The PDK used here is IHP SG13G2 with a modified .lib file: the timing, capacitance and power values were changed, while the .lef, .gds and wire RC files are unchanged. All results below are for the modified .lib, and differ from what the original PDK gives.

## src/rtl/vga_scan_controller.sv

```systemverilog
// VGA scan controller.
// Generates 640x480@60Hz sync timing from the system clock, scans a 128x96
// vram image upscaled by SCALE in both axes, and registers the returned colour
// so that sync and RGB leave the block aligned, one pixel behind the counters.
module vga_scan_controller #(
  parameter int unsigned CLK_DIV = 4,    // system clocks per pixel, >= 2
  parameter int unsigned H_VIS   = 640,
  parameter int unsigned H_FP    = 16,
  parameter int unsigned H_SYNC  = 96,
  parameter int unsigned H_BP    = 48,
  parameter int unsigned V_VIS   = 480,
  parameter int unsigned V_FP    = 10,
  parameter int unsigned V_SYNC  = 2,
  parameter int unsigned V_BP    = 33,
  parameter int unsigned SCALE   = 5     // screen pixels per vram texel
) (
  input  logic        clk,
  input  logic        reset,      // asynchronous, active-low
  input  logic        enable,
  output logic        vram_en,
  output logic [13:0] vram_addr,
  input  logic [2:0]  vram_data,
  output logic        hsync,
  output logic        vsync,
  output logic        vga_r,
  output logic        vga_g,
  output logic        vga_b
);

  localparam int unsigned H_TOTAL  = H_VIS + H_FP + H_SYNC + H_BP;
  localparam int unsigned V_TOTAL  = V_VIS + V_FP + V_SYNC + V_BP;
  localparam int unsigned HS_FIRST = H_VIS + H_FP;
  localparam int unsigned HS_LAST  = HS_FIRST + H_SYNC - 1;
  localparam int unsigned VS_FIRST = V_VIS + V_FP;
  localparam int unsigned VS_LAST  = VS_FIRST + V_SYNC - 1;
  localparam int unsigned DIV_W    = $clog2(CLK_DIV);
  localparam int unsigned H_W      = $clog2(H_TOTAL);
  localparam int unsigned V_W      = $clog2(V_TOTAL);
  localparam int unsigned SUB_W    = (SCALE > 1) ? $clog2(SCALE) : 1;

  // Everything that describes where the beam is, advanced together on a tick.
  typedef struct packed {
    logic [H_W-1:0]   hcount;
    logic [V_W-1:0]   vcount;
    logic [SUB_W-1:0] hsub;
    logic [SUB_W-1:0] vsub;
    logic [6:0]       col;
    logic [6:0]       row;
  } scan_t;

  logic [DIV_W-1:0] div_q, div_d;
  scan_t            scan_q, scan_d;
  logic             hsync_q, hsync_d;
  logic             vsync_q, vsync_d;
  logic [2:0]       rgb_q, rgb_d;
  logic             tick;

  // Texel coordinates stop at the last vram column/row instead of wrapping.
  function automatic logic [6:0] sat_inc(input logic [6:0] v);
    return (v == 7'd127) ? v : v + 7'd1;
  endfunction

  assign tick = enable && (div_q == DIV_W'(CLK_DIV - 1));

  // Next divider and scan position: one pixel per tick, wrapping line then frame.
  always_comb begin
    // NOTE: every always_comb output gets a default first, so no path can leave it unassigned and infer a latch.
    div_d  = div_q;
    scan_d = scan_q;
    if (enable) begin
      div_d = tick ? '0 : div_q + DIV_W'(1);
    end
    if (tick) begin
      if (scan_q.hcount == H_W'(H_TOTAL - 1)) begin
        scan_d.hcount = '0;
        scan_d.hsub   = '0;
        scan_d.col    = '0;
        if (scan_q.vcount == V_W'(V_TOTAL - 1)) begin
          scan_d.vcount = '0;
          scan_d.vsub   = '0;
          scan_d.row    = '0;
        end else begin
          scan_d.vcount = scan_q.vcount + V_W'(1);
          if (scan_q.vsub == SUB_W'(SCALE - 1)) begin
            scan_d.vsub = '0;
            scan_d.row  = sat_inc(scan_q.row);
          end else begin
            scan_d.vsub = scan_q.vsub + SUB_W'(1);
          end
        end
      end else begin
        scan_d.hcount = scan_q.hcount + H_W'(1);
        if (scan_q.hsub == SUB_W'(SCALE - 1)) begin
          scan_d.hsub = '0;
          scan_d.col  = sat_inc(scan_q.col);
        end else begin
          scan_d.hsub = scan_q.hsub + SUB_W'(1);
        end
      end
    end
  end

  // Output stage: decode the pixel being left on this tick, blank while disabled.
  always_comb begin
    hsync_d = hsync_q;
    vsync_d = vsync_q;
    rgb_d   = rgb_q;
    if (!enable) begin
      hsync_d = 1'b1;
      vsync_d = 1'b1;
      rgb_d   = 3'b000;
    end else if (tick) begin
      hsync_d = !((scan_q.hcount >= H_W'(HS_FIRST)) && (scan_q.hcount <= H_W'(HS_LAST)));
      vsync_d = !((scan_q.vcount >= V_W'(VS_FIRST)) && (scan_q.vcount <= V_W'(VS_LAST)));
      rgb_d   = ((scan_q.hcount < H_W'(H_VIS)) && (scan_q.vcount < V_W'(V_VIS)))
                ? vram_data : 3'b000;
    end
  end

  // State registers; reset parks the beam at (0,0) with syncs idle-high.
  always_ff @(posedge clk or negedge reset) begin
    if (!reset) begin
      div_q   <= '0;
      scan_q  <= '0;
      hsync_q <= 1'b1;
      vsync_q <= 1'b1;
      rgb_q   <= 3'b000;
    end else begin
      // NOTE: non-blocking assignments let every register sample the pre-edge values, whatever the statement order.
      div_q   <= div_d;
      scan_q  <= scan_d;
      hsync_q <= hsync_d;
      vsync_q <= vsync_d;
      rgb_q   <= rgb_d;
    end
  end

  // Disable blanks the pins at once rather than on the next clock edge.
  assign vram_en   = enable & reset;
  assign vram_addr = {scan_q.row, scan_q.col};
  assign hsync     = hsync_q | ~enable;
  assign vsync     = vsync_q | ~enable;
  assign {vga_r, vga_g, vga_b} = rgb_q & {3{enable}};

endmodule

```

## config.mk

```make
export PLATFORM = ihp-sg13g2
export DESIGN_NAME = vga_scan_controller
export DESIGN_NICKNAME = d
export VERILOG_FILES = /design/src/rtl/vga_scan_controller.sv
export SDC_FILE = /design/constraint.sdc
export NUM_CORES = 1
export LEC_CHECK = 0
export ABC_AREA = 1
export BUFFER_PORTS_ARGS = -buffer_cell sg13g2_buf_1
export CAP_MARGIN = 10
export CORE_MARGIN = 17
export CORE_UTILIZATION = 45
export CTS_CLUSTER_SIZE = 6
export DETAILED_ROUTE_END_ITERATION = 10
export LIB_FILES = /design/modified/sg13g2_stdcell_typ_1p20V_25C.lib
export PLACE_DENSITY = 0.7
export SLEW_MARGIN = 30
export SYNTH_ARGS = -nofsm -noshare
export SYNTH_HDL_FRONTEND = slang
export SYNTH_SLANG_ARGS = --single-unit
```

## constraint.sdc

```tcl
create_clock -name clk -period 2.4 [get_ports clk]
set_clock_uncertainty 0.2 [all_clocks]
set_input_delay 0.24 -clock clk [delete_from_list [all_inputs] [get_ports clk]]
set_output_delay 0.24 -clock clk [all_outputs]
set_load 0.005 [all_outputs]
```

## ihp-sg13g2_excerpts/config.mk

```make
# From ihp-sg13g2/config.mk (excerpt)
# A value set with ?= is a default, which the design's own settings replace.
export DONT_USE_CELLS += \
sg13g2_lgcp_1 \
sg13g2_sighold \
sg13g2_slgcp_1 \
sg13g2_dfrbp_2
export IO_PLACER_V ?= Metal2
export IO_PLACER_H ?= Metal3
export MIN_ROUTING_LAYER    ?= Metal2
export MAX_ROUTING_LAYER    ?= Metal5
```

## ihp-sg13g2_excerpts/tech.lef

```lef
# From ihp-sg13g2/lef/sg13g2_tech.lef (excerpt)
LAYER Metal1
  TYPE ROUTING ;
  DIRECTION HORIZONTAL ;
  PITCH 0.42 ;
  WIDTH 0.16 ;
END Metal1
LAYER Metal2
  TYPE ROUTING ;
  DIRECTION VERTICAL ;
  PITCH 0.48 ;
  WIDTH 0.20 ;
END Metal2
LAYER Metal3
  TYPE ROUTING ;
  DIRECTION HORIZONTAL ;
  PITCH 0.42 ;
  WIDTH 0.20 ;
END Metal3
LAYER Metal4
  TYPE ROUTING ;
  DIRECTION VERTICAL ;
  PITCH 0.48 ;
  WIDTH 0.20 ;
END Metal4
LAYER Metal5
  TYPE ROUTING ;
  DIRECTION HORIZONTAL ;
  PITCH 0.42 ;
  WIDTH 0.20 ;
END Metal5
# From ihp-sg13g2/lef/sg13g2_stdcell.lef (excerpt)
SITE CoreSite
  CLASS CORE ;
  SIZE 0.48 BY 3.78 ;
END CoreSite
```

## ihp-sg13g2_excerpts/setRC.tcl

```tcl
# From ihp-sg13g2/setRC.tcl (excerpt)
# Resistance in kohm and capacitance in pF, per um of wire. Final timing uses extracted values instead.
set_layer_rc -layer Metal2 -resistance 2.53519E-03 -capacitance 1.69121E-04
set_layer_rc -layer Metal3 -resistance 1.54329E-03 -capacitance 1.82832E-04
set_layer_rc -layer Metal4 -resistance 6.31424E-04 -capacitance 1.66454E-04
set_layer_rc -layer Metal5 -resistance 6.84051E-04 -capacitance 8.57431E-05
set_wire_rc -signal -resistance 2.07259E-03 -capacitance 1.73072E-04
set_wire_rc -clock -resistance 2.48603E-03 -capacitance 1.44812E-04
```

## ihp-sg13g2_excerpts/modified/cells.lib

```liberty
/* modified .lib: these are not the original PDK's values */
/* An excerpt, not the whole library; the values are the modified ones that the flow read. It holds,
   for a selection of cell families, the type with the most instances after synthesis of the first
   run. Some cells of the worst setup path after synthesis of the first run are included. Some of
   that path's arcs have their delay table, with only the index points near the path's slews and
   loads. Where several tables fit an arc's edges, the slowest sets its delay; tables that set no
   delay on this path are left out. Further tables are examples, with their first few index points
   only. Other cells, attributes and tables are omitted. */
/* /design/modified/sg13g2_stdcell_typ_1p20V_25C.lib (modified) */
library (sg13g2_stdcell_typ_1p20V_25C) {
  delay_model : table_lookup;
  capacitive_load_unit (1,pf);
  leakage_power_unit : "1pW";
  time_unit : "1ns";
  voltage_unit : "1V";
  input_threshold_pct_fall : 50;
  input_threshold_pct_rise : 50;
  nom_voltage : 1.2;
  output_threshold_pct_fall : 50;
  output_threshold_pct_rise : 50;
  slew_lower_threshold_pct_fall : 20;
  slew_lower_threshold_pct_rise : 20;
  slew_upper_threshold_pct_fall : 80;
  slew_upper_threshold_pct_rise : 80;
  power_lut_template (POWER_7x7ds1) {
    variable_1 : input_transition_time;
    variable_2 : total_output_net_capacitance;
  }
  lu_table_template (TIMING_DELAY_7x7ds1) {
    variable_1 : input_net_transition;
    variable_2 : total_output_net_capacitance;
  }
  power_lut_template (passive_POWER_7x1ds1) {
    variable_1 : input_transition_time;
  }
  cell (sg13g2_a21oi_1) {
    area : 9.072;
    cell_leakage_power : 82.4234;
    pin (Y) {
      direction : "output";
      function : "!((A1*A2)+B1)";
      max_capacitance : 0.3;
      timing () {
        related_pin : "A1";
        timing_sense : negative_unate;
        timing_type : combinational;
        cell_fall (TIMING_DELAY_7x7ds1) {
          index_1 ("0.174, 0.3294");
          index_2 ("0.001, 0.0234");
          values ( \
            "0.0859976, 0.211104", \
            "0.111004, 0.269034" \
          );
        }
      }
      timing () {
        related_pin : "B1";
        timing_sense : negative_unate;
        timing_type : combinational;
        when : "(A1 * !A2)";
        cell_rise (TIMING_DELAY_7x7ds1) {
          index_1 ("0.0186, 0.0966, 0.174");
          index_2 ("0.001, 0.0234");
          values ( \
            "0.0438093, 0.176103", \
            "0.0707595, 0.210988", \
            "0.0871822, 0.244256" \
          );
        }
      }
      internal_power () {
        related_pin : "B1";
        rise_power (POWER_7x7ds1) {
          index_1 ("0.0186, 0.0966");
          index_2 ("0.001, 0.0234");
          values ( \
            "0.00189611, 0.00227442", \
            "0.00184585, 0.00206401" \
          );
        }
      }
    }
    pin (A1) {
      direction : "input";
      capacitance : 0.00247141;
      rise_capacitance : 0.00244845;
      fall_capacitance : 0.00249437;
    }
    pin (A2) {
      direction : "input";
      capacitance : 0.00250058;
      rise_capacitance : 0.00253857;
      fall_capacitance : 0.00246259;
    }
    pin (B1) {
      direction : "input";
      capacitance : 0.0023602;
      rise_capacitance : 0.00241802;
      fall_capacitance : 0.00230239;
    }
  }
  cell (sg13g2_buf_1) {
    area : 7.2576;
    cell_leakage_power : 87.1504;
    pin (X) {
      direction : "output";
      function : "A";
      max_capacitance : 0.3;
    }
    pin (A) {
      direction : "input";
      capacitance : 0.0026029;
      rise_capacitance : 0.00263664;
      fall_capacitance : 0.00256916;
    }
  }
  cell (sg13g2_buf_4) {
    area : 14.5152;
    pin (X) {
      direction : "output";
      function : "A";
      max_capacitance : 1.2;
      timing () {
        related_pin : "A";
        timing_sense : positive_unate;
        timing_type : combinational;
        cell_fall (TIMING_DELAY_7x7ds1) {
          index_1 ("0.0186, 0.0966");
          index_2 ("0.001, 0.0936");
          values ( \
            "0.0861735, 0.174771", \
            "0.137786, 0.227776" \
          );
        }
      }
    }
    pin (A) {
      direction : "input";
      capacitance : 0.00425747;
      rise_capacitance : 0.00443808;
      fall_capacitance : 0.00407688;
    }
  }
  cell (sg13g2_buf_8) {
    area : 23.5872;
    pin (X) {
      direction : "output";
      function : "A";
      max_capacitance : 2.4;
      timing () {
        related_pin : "A";
        timing_sense : positive_unate;
        timing_type : combinational;
        cell_rise (TIMING_DELAY_7x7ds1) {
          index_1 ("0.0186, 0.0966");
          index_2 ("0.001, 0.1872");
          values ( \
            "0.0771012, 0.177621", \
            "0.129276, 0.231419" \
          );
        }
      }
    }
    pin (A) {
      direction : "input";
      capacitance : 0.00985065;
      rise_capacitance : 0.0100152;
      fall_capacitance : 0.00968613;
    }
  }
  cell (sg13g2_dfrbpq_1) {
    area : 48.9888;
    cell_leakage_power : 393.097;
    pin (Q) {
      direction : "output";
      function : "IQ";
      max_capacitance : 0.3;
      timing () {
        related_pin : "CLK";
        timing_sense : non_unate;
        timing_type : rising_edge;
        cell_rise (TIMING_DELAY_7x7ds1) {
          index_1 ("0.0186, 0.0966, 0.174");
          index_2 ("0.001, 0.0234, 0.039");
          values ( \
            "0.167254, 0.237065, 0.283413", \
            "0.207455, 0.277881, 0.324353", \
            "0.234921, 0.305218, 0.351678" \
          );
        }
      }
    }
    pin (CLK) {
      direction : "input";
      capacitance : 0.00293586;
      rise_capacitance : 0.00314751;
      fall_capacitance : 0.00268893;
      internal_power () {
        rise_power (passive_POWER_7x1ds1) {
          index_1 ("0.0186, 0.0966");
          values ( \
            "0.0160179, 0.0154577" \
          );
        }
      }
    }
    pin (D) {
      direction : "input";
      capacitance : 0.0015048;
      rise_capacitance : 0.0014941;
      fall_capacitance : 0.0015155;
    }
    pin (RESET_B) {
      direction : "input";
      capacitance : 0.00539186;
      rise_capacitance : 0.00540239;
      fall_capacitance : 0.00538308;
    }
    ff (IQ,IQN) {
      clear : "RESET_B'";
      clocked_on : "CLK";
      next_state : "D";
    }
  }
  cell (sg13g2_inv_1) {
    area : 5.4432;
    cell_leakage_power : 41.5821;
    pin (Y) {
      direction : "output";
      function : "!(A)";
      max_capacitance : 0.3;
    }
    pin (A) {
      direction : "input";
      capacitance : 0.00321154;
      rise_capacitance : 0.0032695;
      fall_capacitance : 0.0031536;
    }
  }
  cell (sg13g2_inv_4) {
    area : 10.8864;
    pin (Y) {
      direction : "output";
      function : "!(A)";
      max_capacitance : 1.2;
      timing () {
        related_pin : "A";
        timing_sense : negative_unate;
        timing_type : combinational;
        cell_rise (TIMING_DELAY_7x7ds1) {
          index_1 ("0.0186, 0.0966, 0.174");
          index_2 ("0.001, 0.0936");
          values ( \
            "0.0223914, 0.113109", \
            "0.0416284, 0.169944", \
            "0.050881, 0.214856" \
          );
        }
      }
    }
    pin (A) {
      direction : "input";
      capacitance : 0.0125676;
      rise_capacitance : 0.012793;
      fall_capacitance : 0.0123422;
    }
  }
  cell (sg13g2_nand2_1) {
    area : 7.2576;
    cell_leakage_power : 64.9965;
    pin (Y) {
      direction : "output";
      function : "!(A*B)";
      max_capacitance : 0.3;
      internal_power () {
        related_pin : "B";
        rise_power (POWER_7x7ds1) {
          index_1 ("0.0186, 0.0966, 0.174");
          index_2 ("0.001, 0.0234, 0.039");
          values ( \
            "0.00260868, 0.00280599, 0.00277299", \
            "0.00240467, 0.00262394, 0.00263089", \
            "0.00256025, 0.00254147, 0.0025911" \
          );
        }
      }
    }
    pin (A) {
      direction : "input";
      capacitance : 0.0032611;
      rise_capacitance : 0.00330823;
      fall_capacitance : 0.00321397;
    }
    pin (B) {
      direction : "input";
      capacitance : 0.00336528;
      rise_capacitance : 0.00349851;
      fall_capacitance : 0.00323203;
    }
  }
  cell (sg13g2_nand3_1) {
    area : 9.072;
    pin (Y) {
      direction : "output";
      function : "!(A*B*C)";
      max_capacitance : 0.3;
      timing () {
        related_pin : "B";
        timing_sense : negative_unate;
        timing_type : combinational;
        cell_fall (TIMING_DELAY_7x7ds1) {
          index_1 ("0.0186, 0.0966");
          index_2 ("0.001, 0.0234, 0.039");
          values ( \
            "0.0655772, 0.232031, 0.346422", \
            "0.0975401, 0.27437, 0.389338" \
          );
        }
      }
    }
    pin (A) {
      direction : "input";
      capacitance : 0.00325414;
      rise_capacitance : 0.00329479;
      fall_capacitance : 0.00321349;
    }
    pin (B) {
      direction : "input";
      capacitance : 0.00340072;
      rise_capacitance : 0.00351985;
      fall_capacitance : 0.0032816;
    }
    pin (C) {
      direction : "input";
      capacitance : 0.00336646;
      rise_capacitance : 0.00350328;
      fall_capacitance : 0.00322964;
    }
  }
  cell (sg13g2_nor2_1) {
    area : 7.2576;
    cell_leakage_power : 70.485;
    pin (Y) {
      direction : "output";
      function : "!(A+B)";
      max_capacitance : 0.3;
    }
    pin (A) {
      direction : "input";
      capacitance : 0.00304068;
      rise_capacitance : 0.00301218;
      fall_capacitance : 0.00306918;
    }
    pin (B) {
      direction : "input";
      capacitance : 0.00291906;
      rise_capacitance : 0.00299277;
      fall_capacitance : 0.00284534;
    }
  }
  cell (sg13g2_nor2_2) {
    area : 10.8864;
    pin (Y) {
      direction : "output";
      function : "!(A+B)";
      max_capacitance : 0.3;
      timing () {
        related_pin : "B";
        timing_sense : negative_unate;
        timing_type : combinational;
        cell_rise (TIMING_DELAY_7x7ds1) {
          index_1 ("0.0966, 0.174, 0.3294");
          index_2 ("0.001, 0.0234");
          values ( \
            "0.0799566, 0.206525", \
            "0.0963263, 0.2505", \
            "0.119028, 0.317745" \
          );
        }
      }
    }
    pin (A) {
      direction : "input";
      capacitance : 0.00580332;
      rise_capacitance : 0.0057576;
      fall_capacitance : 0.00584904;
    }
    pin (B) {
      direction : "input";
      capacitance : 0.00560432;
      rise_capacitance : 0.00575112;
      fall_capacitance : 0.00545751;
    }
  }
  cell (sg13g2_o21ai_1) {
    area : 9.072;
    cell_leakage_power : 79.7832;
    pin (Y) {
      direction : "output";
      function : "!((A1+A2)*B1)";
      max_capacitance : 0.3;
      timing () {
        related_pin : "A1";
        timing_sense : negative_unate;
        timing_type : combinational;
        cell_rise (TIMING_DELAY_7x7ds1) {
          index_1 ("0.0186, 0.0966, 0.174");
          index_2 ("0.001, 0.0234, 0.039");
          values ( \
            "0.0588205, 0.196792, 0.291266", \
            "0.0839065, 0.225308, 0.320031", \
            "0.100218, 0.249713, 0.344783" \
          );
        }
      }
    }
    pin (A1) {
      direction : "input";
      capacitance : 0.00377614;
      rise_capacitance : 0.00387988;
      fall_capacitance : 0.00367239;
    }
    pin (A2) {
      direction : "input";
      capacitance : 0.00374147;
      rise_capacitance : 0.00395084;
      fall_capacitance : 0.0035321;
    }
    pin (B1) {
      direction : "input";
      capacitance : 0.00359479;
      rise_capacitance : 0.00369557;
      fall_capacitance : 0.003494;
    }
  }
  cell (sg13g2_or2_1) {
    area : 9.072;
    cell_leakage_power : 90.767;
    pin (X) {
      direction : "output";
      function : "(A+B)";
      max_capacitance : 0.3;
      timing () {
        related_pin : "A";
        timing_sense : positive_unate;
        timing_type : combinational;
        cell_rise (TIMING_DELAY_7x7ds1) {
          index_1 ("0.0186, 0.0966");
          index_2 ("0.001, 0.0234, 0.039");
          values ( \
            "0.0501664, 0.108883, 0.147539", \
            "0.0832421, 0.142425, 0.181127" \
          );
        }
      }
    }
    pin (A) {
      direction : "input";
      capacitance : 0.00207375;
      rise_capacitance : 0.00206581;
      fall_capacitance : 0.00208168;
    }
    pin (B) {
      direction : "input";
      capacitance : 0.00192958;
      rise_capacitance : 0.00197313;
      fall_capacitance : 0.00188603;
    }
  }
  cell (sg13g2_xnor2_1) {
    area : 14.5152;
    cell_leakage_power : 122.703;
    pin (Y) {
      direction : "output";
      function : "!(A^B)";
      max_capacitance : 0.3;
      timing () {
        related_pin : "A";
        timing_sense : non_unate;
        timing_type : combinational;
        cell_rise (TIMING_DELAY_7x7ds1) {
          index_1 ("0.0186, 0.0966");
          index_2 ("0.001, 0.0234");
          values ( \
            "0.0538521, 0.184551", \
            "0.0811184, 0.216397" \
          );
        }
      }
    }
    pin (A) {
      direction : "input";
      capacitance : 0.00489096;
      rise_capacitance : 0.00491983;
      fall_capacitance : 0.00486208;
    }
    pin (B) {
      direction : "input";
      capacitance : 0.00442683;
      rise_capacitance : 0.00444536;
      fall_capacitance : 0.0044083;
    }
  }
}
```

# results with the modified .lib
* The excerpt's cells in the synthesized netlist of the first run *
instances and area
  cell              number  total area (um2)
  nand2_1           52      377.4
  a21oi_1           50      453.6
  dfrbpq_1          47      2,302.5
  inv_1             42      228.6
  nor2_1            21      152.4
  nand3_1           20      181.4
  buf_1             18      130.6
  o21ai_1           15      136.1
  xnor2_1           7       101.6
  or2_1             5       45.4
  nor2_2            3       32.7
  buf_8             1       23.6
  buf_4             1       14.5
  inv_4             1       10.9
  other types (12)  40      431.7
  all cells         323     4,622.9

* Cell delays on the worst setup path before layout of the first run *
No wires, ideal clock.

launch
  path kind = in2reg
  arrival at the input port = 0.2400 ns

arcs
  cell     pins   edges       input transition (ns)  load capacitance (pF)  arc delay (ns)
  buf_8    A->X   rise->rise  0.0000                 0.0341                 0.0825
  nand3_1  B->Y   rise->fall  0.0408                 0.0041                 0.0979
  buf_4    A->X   fall->fall  0.0818                 0.0392                 0.1650
  inv_4    A->Y   fall->rise  0.0632                 0.0294                 0.0678
  nand3_1  B->Y   rise->fall  0.0596                 0.0201                 0.2288
  nor2_2   B->Y   fall->rise  0.2370                 0.0192                 0.2457
  a21oi_1  A1->Y  rise->fall  0.2069                 0.0023                 0.0990
  a21oi_1  B1->Y  fall->rise  0.0659                 0.0015                 0.0632

at the end point
  data arrival time = 1.2898 ns
  data required time = 2.0667 ns
  path slack = 0.7769 ns

# results with the modified .lib
==> impl_metrics.tcl, run 1 <==
set metrics [dict create \
    final_hold_viol_count 0 \
    cts_tree "built" \
    cts_htree_levels 3 \
    tightest_slew_ns 0.384 \
    reg2reg_depth 7 \
    synth_cell_types 26 \
    gp_congestion 0.471 \
    die_h_um 135 \
    max_cap_viol_count 0 \
    ant_nets 0 \
    synth_top_area_cell "dfrbpq_1" \
    dr.pass1.iters 5 \
    antenna_found_initial 0 \
    clk_latency_ns 0.35 \
    design_area_um2 4940 \
    hold_path.class "input pin to flop" \
    grt_overflow 0 \
    wl_metal4_um 108 \
    min_to "scan_q[30]" \
    dieArea_um2 18300 \
    final_common_cell "nand2_1" \
    slew_headroom 0.847 \
    ys_seq_area_frac 0.498 \
    port_buffers 25 \
    fin_crit_sh 0.802 \
    cts-buffers-inserted 9 \
    cts-root-buf "buf_4" \
    synthToLayoutAreaGrowth_pct 6.91 \
    preCtsSetupSlack_ns 0.341 \
    fmax_ghz 0.519 \
    tapCellCount 0 \
    coreArea_um2 9910 \
    drt_iter0_drc 130 \
    min_period_ns 1.93 \
    clkTransAtPathRegs_ns 0.07 \
    power_mw 2.43 \
    via_per_inst 5.88 \
    setup_violations 0 \
    start_util 0.467 \
    avgSynthCellArea_um2 14.3 \
    diodes 0 \
    rsz0062_at_grt "false" \
    yosys_warnings 1 \
    drt-total-wl_um 7450 \
    drt-metal2-wl_um 3790 \
    vias 2100 \
    dominantRegCellSynth "dfrbpq_1" \
    ys_seq_elements 47 \
    ir_drop_v 0.00718 \
    synth.top_cell.area_share 0.498 \
    leakagePower_nw 365 \
    path_max_fanout 8 \
    post-cts-setup-buffer-count 0 \
    hold_buffers 3 \
    setup_ws_ns 0.475 \
    synthCells 323 \
    die_x_um 135 \
    cts_resized 0 \
    wl_per_cell_um 20.9 \
    layout_common_cells "nand2_1 (52), a21oi_1 (50), dfrbpq_1 (47)" \
    drc 0 \
    rr_startpoint "div_q[0]" \
    syn-cell-area_um2 4620 \
    criticalPathCategory "flop to flop" \
    fin_setup_tns_ns 0 \
    drv_fanout 0 \
    finalMaxSlewViolations 0 \
    endpoint_kind "flop" \
    cp-start-kind "flop" \
    drive_above_1_share 0.0476 \
    netlist_top_cells_area "dfrbpq_1 (50%), a21oi_1 (9.8%), nand2_1 (8.2%)" \
    crit_required_ns 2.43 \
    cts_buffer_depth 2 \
    std_cell_rows 26 \
    dpl.hpwl_um 5650 \
    r2r_slack_ns 0.47 \
    synth_nets 329 \
    track_usage 0.0605 \
    grt_first_pass_wirelength_um 12400 \
    whs_path_depth 3 \
    pin_count 26 \
    finalNetCount 364 \
    grt_start_max_net_pins 9 \
    hp-start "enable" \
    dr_wl_metal3_um 3540 \
    placed_area_um2 4750 \
    cts_sinks 47 \
    grt_pass1_vias 2155 \
    arrival_ns 1.95 \
    status "completed" \
    r2r_end "scan_q[16]" \
    p_per_area_nw_per_um2 493 \
]
[through the flow]
stage,hold WS [ns],utilization,std cells
3_3_place_gp,0.0965,0.480,344
2_1_floorplan,0.0783,-,323
6_report,0.113,0.499,357
5_1_grt,0.117,0.499,357
4_1_cts,0.108,0.499,357
3_5_place_dp,0.102,0.480,344
[critical path: stages (launching register included)]
cell and delay [ns]:
dfrbpq_1 0.24, nand3_1 0.36, buf_1 0.25, or3_1 0.21, buf_1 0.22, inv_1 0.15
nand2b_1 0.10, a22oi_1 0.07
[worst max path at each step]
stage          cells after the start         end  startpoint
3_5_place_dp                       8  scan_q[16]      enable
4_1_cts                            7  scan_q[16]    div_q[0]
2_1_floorplan                      8  scan_q[26]      enable
3_3_place_gp                       8  scan_q[16]      enable
6_report                           7  scan_q[16]    div_q[0]
5_1_grt                            8  scan_q[28]  scan_q[38]
[cells in the mapped netlist (all sizes together) (4+ instances only)]
library cell	n
nand2	52
a21oi	51
dfrbpq	47
inv	44
nor2	24
buf	20
nand3	20
o21ai	15
nand2b	9
xnor2	7
nor3	6
nor2b	5
or2	5
a22oi	4
xor2	4
[state kept, by name, summed over array words and instances (netlist names)]
register and count:
scan_q 26, div_q 2, rgb_q 3, hsync_q 1
vram_addr 14, vsync_q 1
[where the power goes]
| part | internal [mW] | switching, mW |
|---|---|---|
| Clock | 0.161 | 0.172 |
| Sequential | 1.73 | 0.0651 |
| Combinational | 0.132 | 0.173 |
| Total | 2.02 | 0.410 |
[layer usage]
metal,GRT usage,share of wire
Metal5,0,0.0017
Metal4,0.00154,0.014
Metal3,0.105,0.48
Metal2,0.139,0.51
[cells by family (layout without fill, tap and decap cells)]
family,Yosys count,count (layout),share of synthesized area
buffers and inverters,64,98,0.0899
AO/OA/AOI/OAI,70,70,0.140
XOR/XNOR,11,11,0.0345
AND/OR/NAND/NOR,131,131,0.237
flip-flops,47,47,0.498
[final cells by class]
class	instances	area, um^2
inverter	44	247
multi-input combinational	212	1910
sequential	47	2300
fill	598	4960
timing repair buffer	44	348
clock buffer	10	140
Note: power is estimated with default switching activity, not from simulation.
==> inputs of run 2 (changes only) <==
--- a/config.mk
+++ b/config.mk
@@ -13,7 +13,7 @@
 export CTS_CLUSTER_SIZE = 6
 export DETAILED_ROUTE_END_ITERATION = 10
 export LIB_FILES = /design/modified/sg13g2_stdcell_typ_1p20V_25C.lib
-export PLACE_DENSITY = 0.7
+export PLACE_DENSITY = 0.72
 export SLEW_MARGIN = 30
 export SYNTH_ARGS = -nofsm -noshare
 export SYNTH_HDL_FRONTEND = slang
==> constraint.sdc (replaced) <==
create_clock -name clk -period 1.6 [get_ports clk]
set_clock_uncertainty 0.2 [all_clocks]
set_input_delay 0.16 -clock clk [delete_from_list [all_inputs] [get_ports clk]]
set_output_delay 0.16 -clock clk [all_outputs]
set_load 0.005 [all_outputs]
# results with the modified .lib
==> run 2 against run 1 <==
- core utilization up 4.7 points
- via count up 9.3%
- critical path depth up 1
- combinational power up 95%
- hold slack worse by 0.0018 ns
- non-clock buffer count up 44
- fmax up 22%
- largest cell class unchanged
- largest power group unchanged
==> impl_metrics.tcl, run 2 (synthesized netlist as in run 1, its figures left out) <==
set metrics [dict create \
    status "completed" \
    cts_buffer_depth 2 \
    dr_wl_metal3_um 3530 \
    max_cap_viol_count 0 \
    std_cell_rows 26 \
    cts-buffers-inserted 9 \
    cp-start-kind "flop" \
    min_period_ns 1.57 \
    ant_nets 0 \
    tapCellCount 0 \
    antenna_found_initial 0 \
    via_per_inst 5.73 \
    gp_congestion 0.474 \
    final_util 0.546 \
    port_buffers 25 \
    fin_crit_sh 0.982 \
    ir_drop_v 0.0147 \
    grt_pass1_vias 2294 \
    fmax_ghz 0.636 \
    cpPeakStageDelay_ns 0.22 \
    drive_above_1_share 0.132 \
    finalMaxSlewViolations 0 \
    tightest_slew_ns 0.351 \
    diodes 0 \
    arrival_ns 1.59 \
    wl_metal4_um 204 \
    path_cells "nand2_2 > inv_2 > buf_1 > nand3_1 > buf_1 > nor2_2 > nand3_1 > a21oi_1" \
    final_common_cell "buf_1" \
    cts_sinks 47 \
    layout_common_cells "buf_1 (73), nand2_1 (51), a21oi_1 (46)" \
    track_usage 0.0620 \
    coreArea_um2 9910 \
    slowest_stage "dfrbpq_2" \
    pin_count 26 \
    cts_htree_levels 3 \
    drt_iter0_drc 127 \
    p_per_area_nw_per_um2 698 \
    cts-root-buf "buf_4" \
    fin_setup_tns_ns 0 \
    grt_start_max_net_pins 9 \
    drc 0 \
    clk_latency_ns 0.35 \
    finalNetCount 408 \
    drt-total-wl_um 7920 \
    hold_path.class "input pin to asynchronous set/reset pin" \
    endpoint_kind "flop" \
    vias 2296 \
    grt_first_pass_wirelength_um 13000 \
    dr.pass1.iters 5 \
    dpl.hpwl_um 6010 \
    preCtsSetupSlack_ns -0.0552 \
    final_hold_viol_count 0 \
    rsz0062_at_grt "true" \
    slew_headroom 0.860 \
    die_x_um 135 \
    criticalPathCategory "flop to flop" \
    setup_ws_ns 0.0284 \
    start_util 0.467 \
    drt-metal2-wl_um 4180 \
    synthToLayoutAreaGrowth_pct 17.1 \
    top_register "scan_q" \
    clkTransAtPathRegs_ns 0.07 \
    die_h_um 135 \
    leakagePower_nw 334 \
    dieArea_um2 18300 \
    setup_violations 0 \
    wl_per_cell_um 19.7 \
    grt_overflow 0 \
    crit_required_ns 1.62 \
    cts_tree "built" \
    drv_fanout 0 \
    path_max_fanout 4 \
    largest_reg_flops 26 \
]
run 2: cell types whose count changed in the layout (fill, tap and decap cells not counted), sizes merged:
cell | previous run | this run
buf | 51 | 95
run 2: timing repair:
item                                    4_1_cts  5_1_grt
gates resized for setup                       9       22
pin swaps                                     3       16
endpoints found under the setup margin       24       36
hold endpoints to repair                      3        0
hold buffers                                  3        0
setup buffers                                 4        6
run 2: final cells by class:
class | count | area (um^2)
clock buffers | 10 | 140
inverters | 44 | 252
multi-input cells | 212 | 1980
fillers | 564 | 4490
repair buffers | 88 | 724
flip-flops and latches | 47 | 2310
run 2: where the power goes:
group	switching, mW	total (mW)	internal, mW
registers	0.0737	2.68	2.60
logic	0.321	0.596	0.274
clock network	0.262	0.504	0.242
total	0.657	3.78	3.12
run 2: per-layer routing:
layer | up-vias | share of wire | GRT usage
Metal5 | - | 0 | 0
Metal3 | 45 | 0.45 | 0.100
Metal4 | 0 | 0.026 | 0.00180
Metal2 | 1015 | 0.53 | 0.152
Metal1 | 1236 | - | -
run 2: metrics by stage:
stage	power (mW)	hold slack, ns	std cells	cell area [um^2]
after floorplan	3.07	0.0638	323	4620
after global placement	3.24	0.0927	378	5040
after detailed placement	3.26	0.102	378	5040
after CTS	3.76	0.105	395	5290
after global routing	3.93	0.110	401	5410
final	3.78	0.111	401	5410
run 2: worst max-delay path, delay by kind of cell, from the launching register on:
| family | cells | cell delay [ns] |
|---|---|---|
| flops | 1 | 0.22 |
| buf+inv | 3 | 0.35 |
| compound gates | 1 | 0.09 |
| simple gates | 4 | 0.57 |
run 2: final timing paths:
path,startpoint,endpoint,cells past startpoint,slack (ns)
min in group clk,enable,hsync_q,6,0.12
worst min register to register,scan_q[28],scan_q[28],2,0.12
max in group asynchronous,reset,scan_q[34],3,0.76
worst min-delay path,reset,scan_q[24],2,0.11
worst max-delay path,scan_q[39],scan_q[23],8,0.03
worst max register to register,scan_q[39],scan_q[23],8,0.03
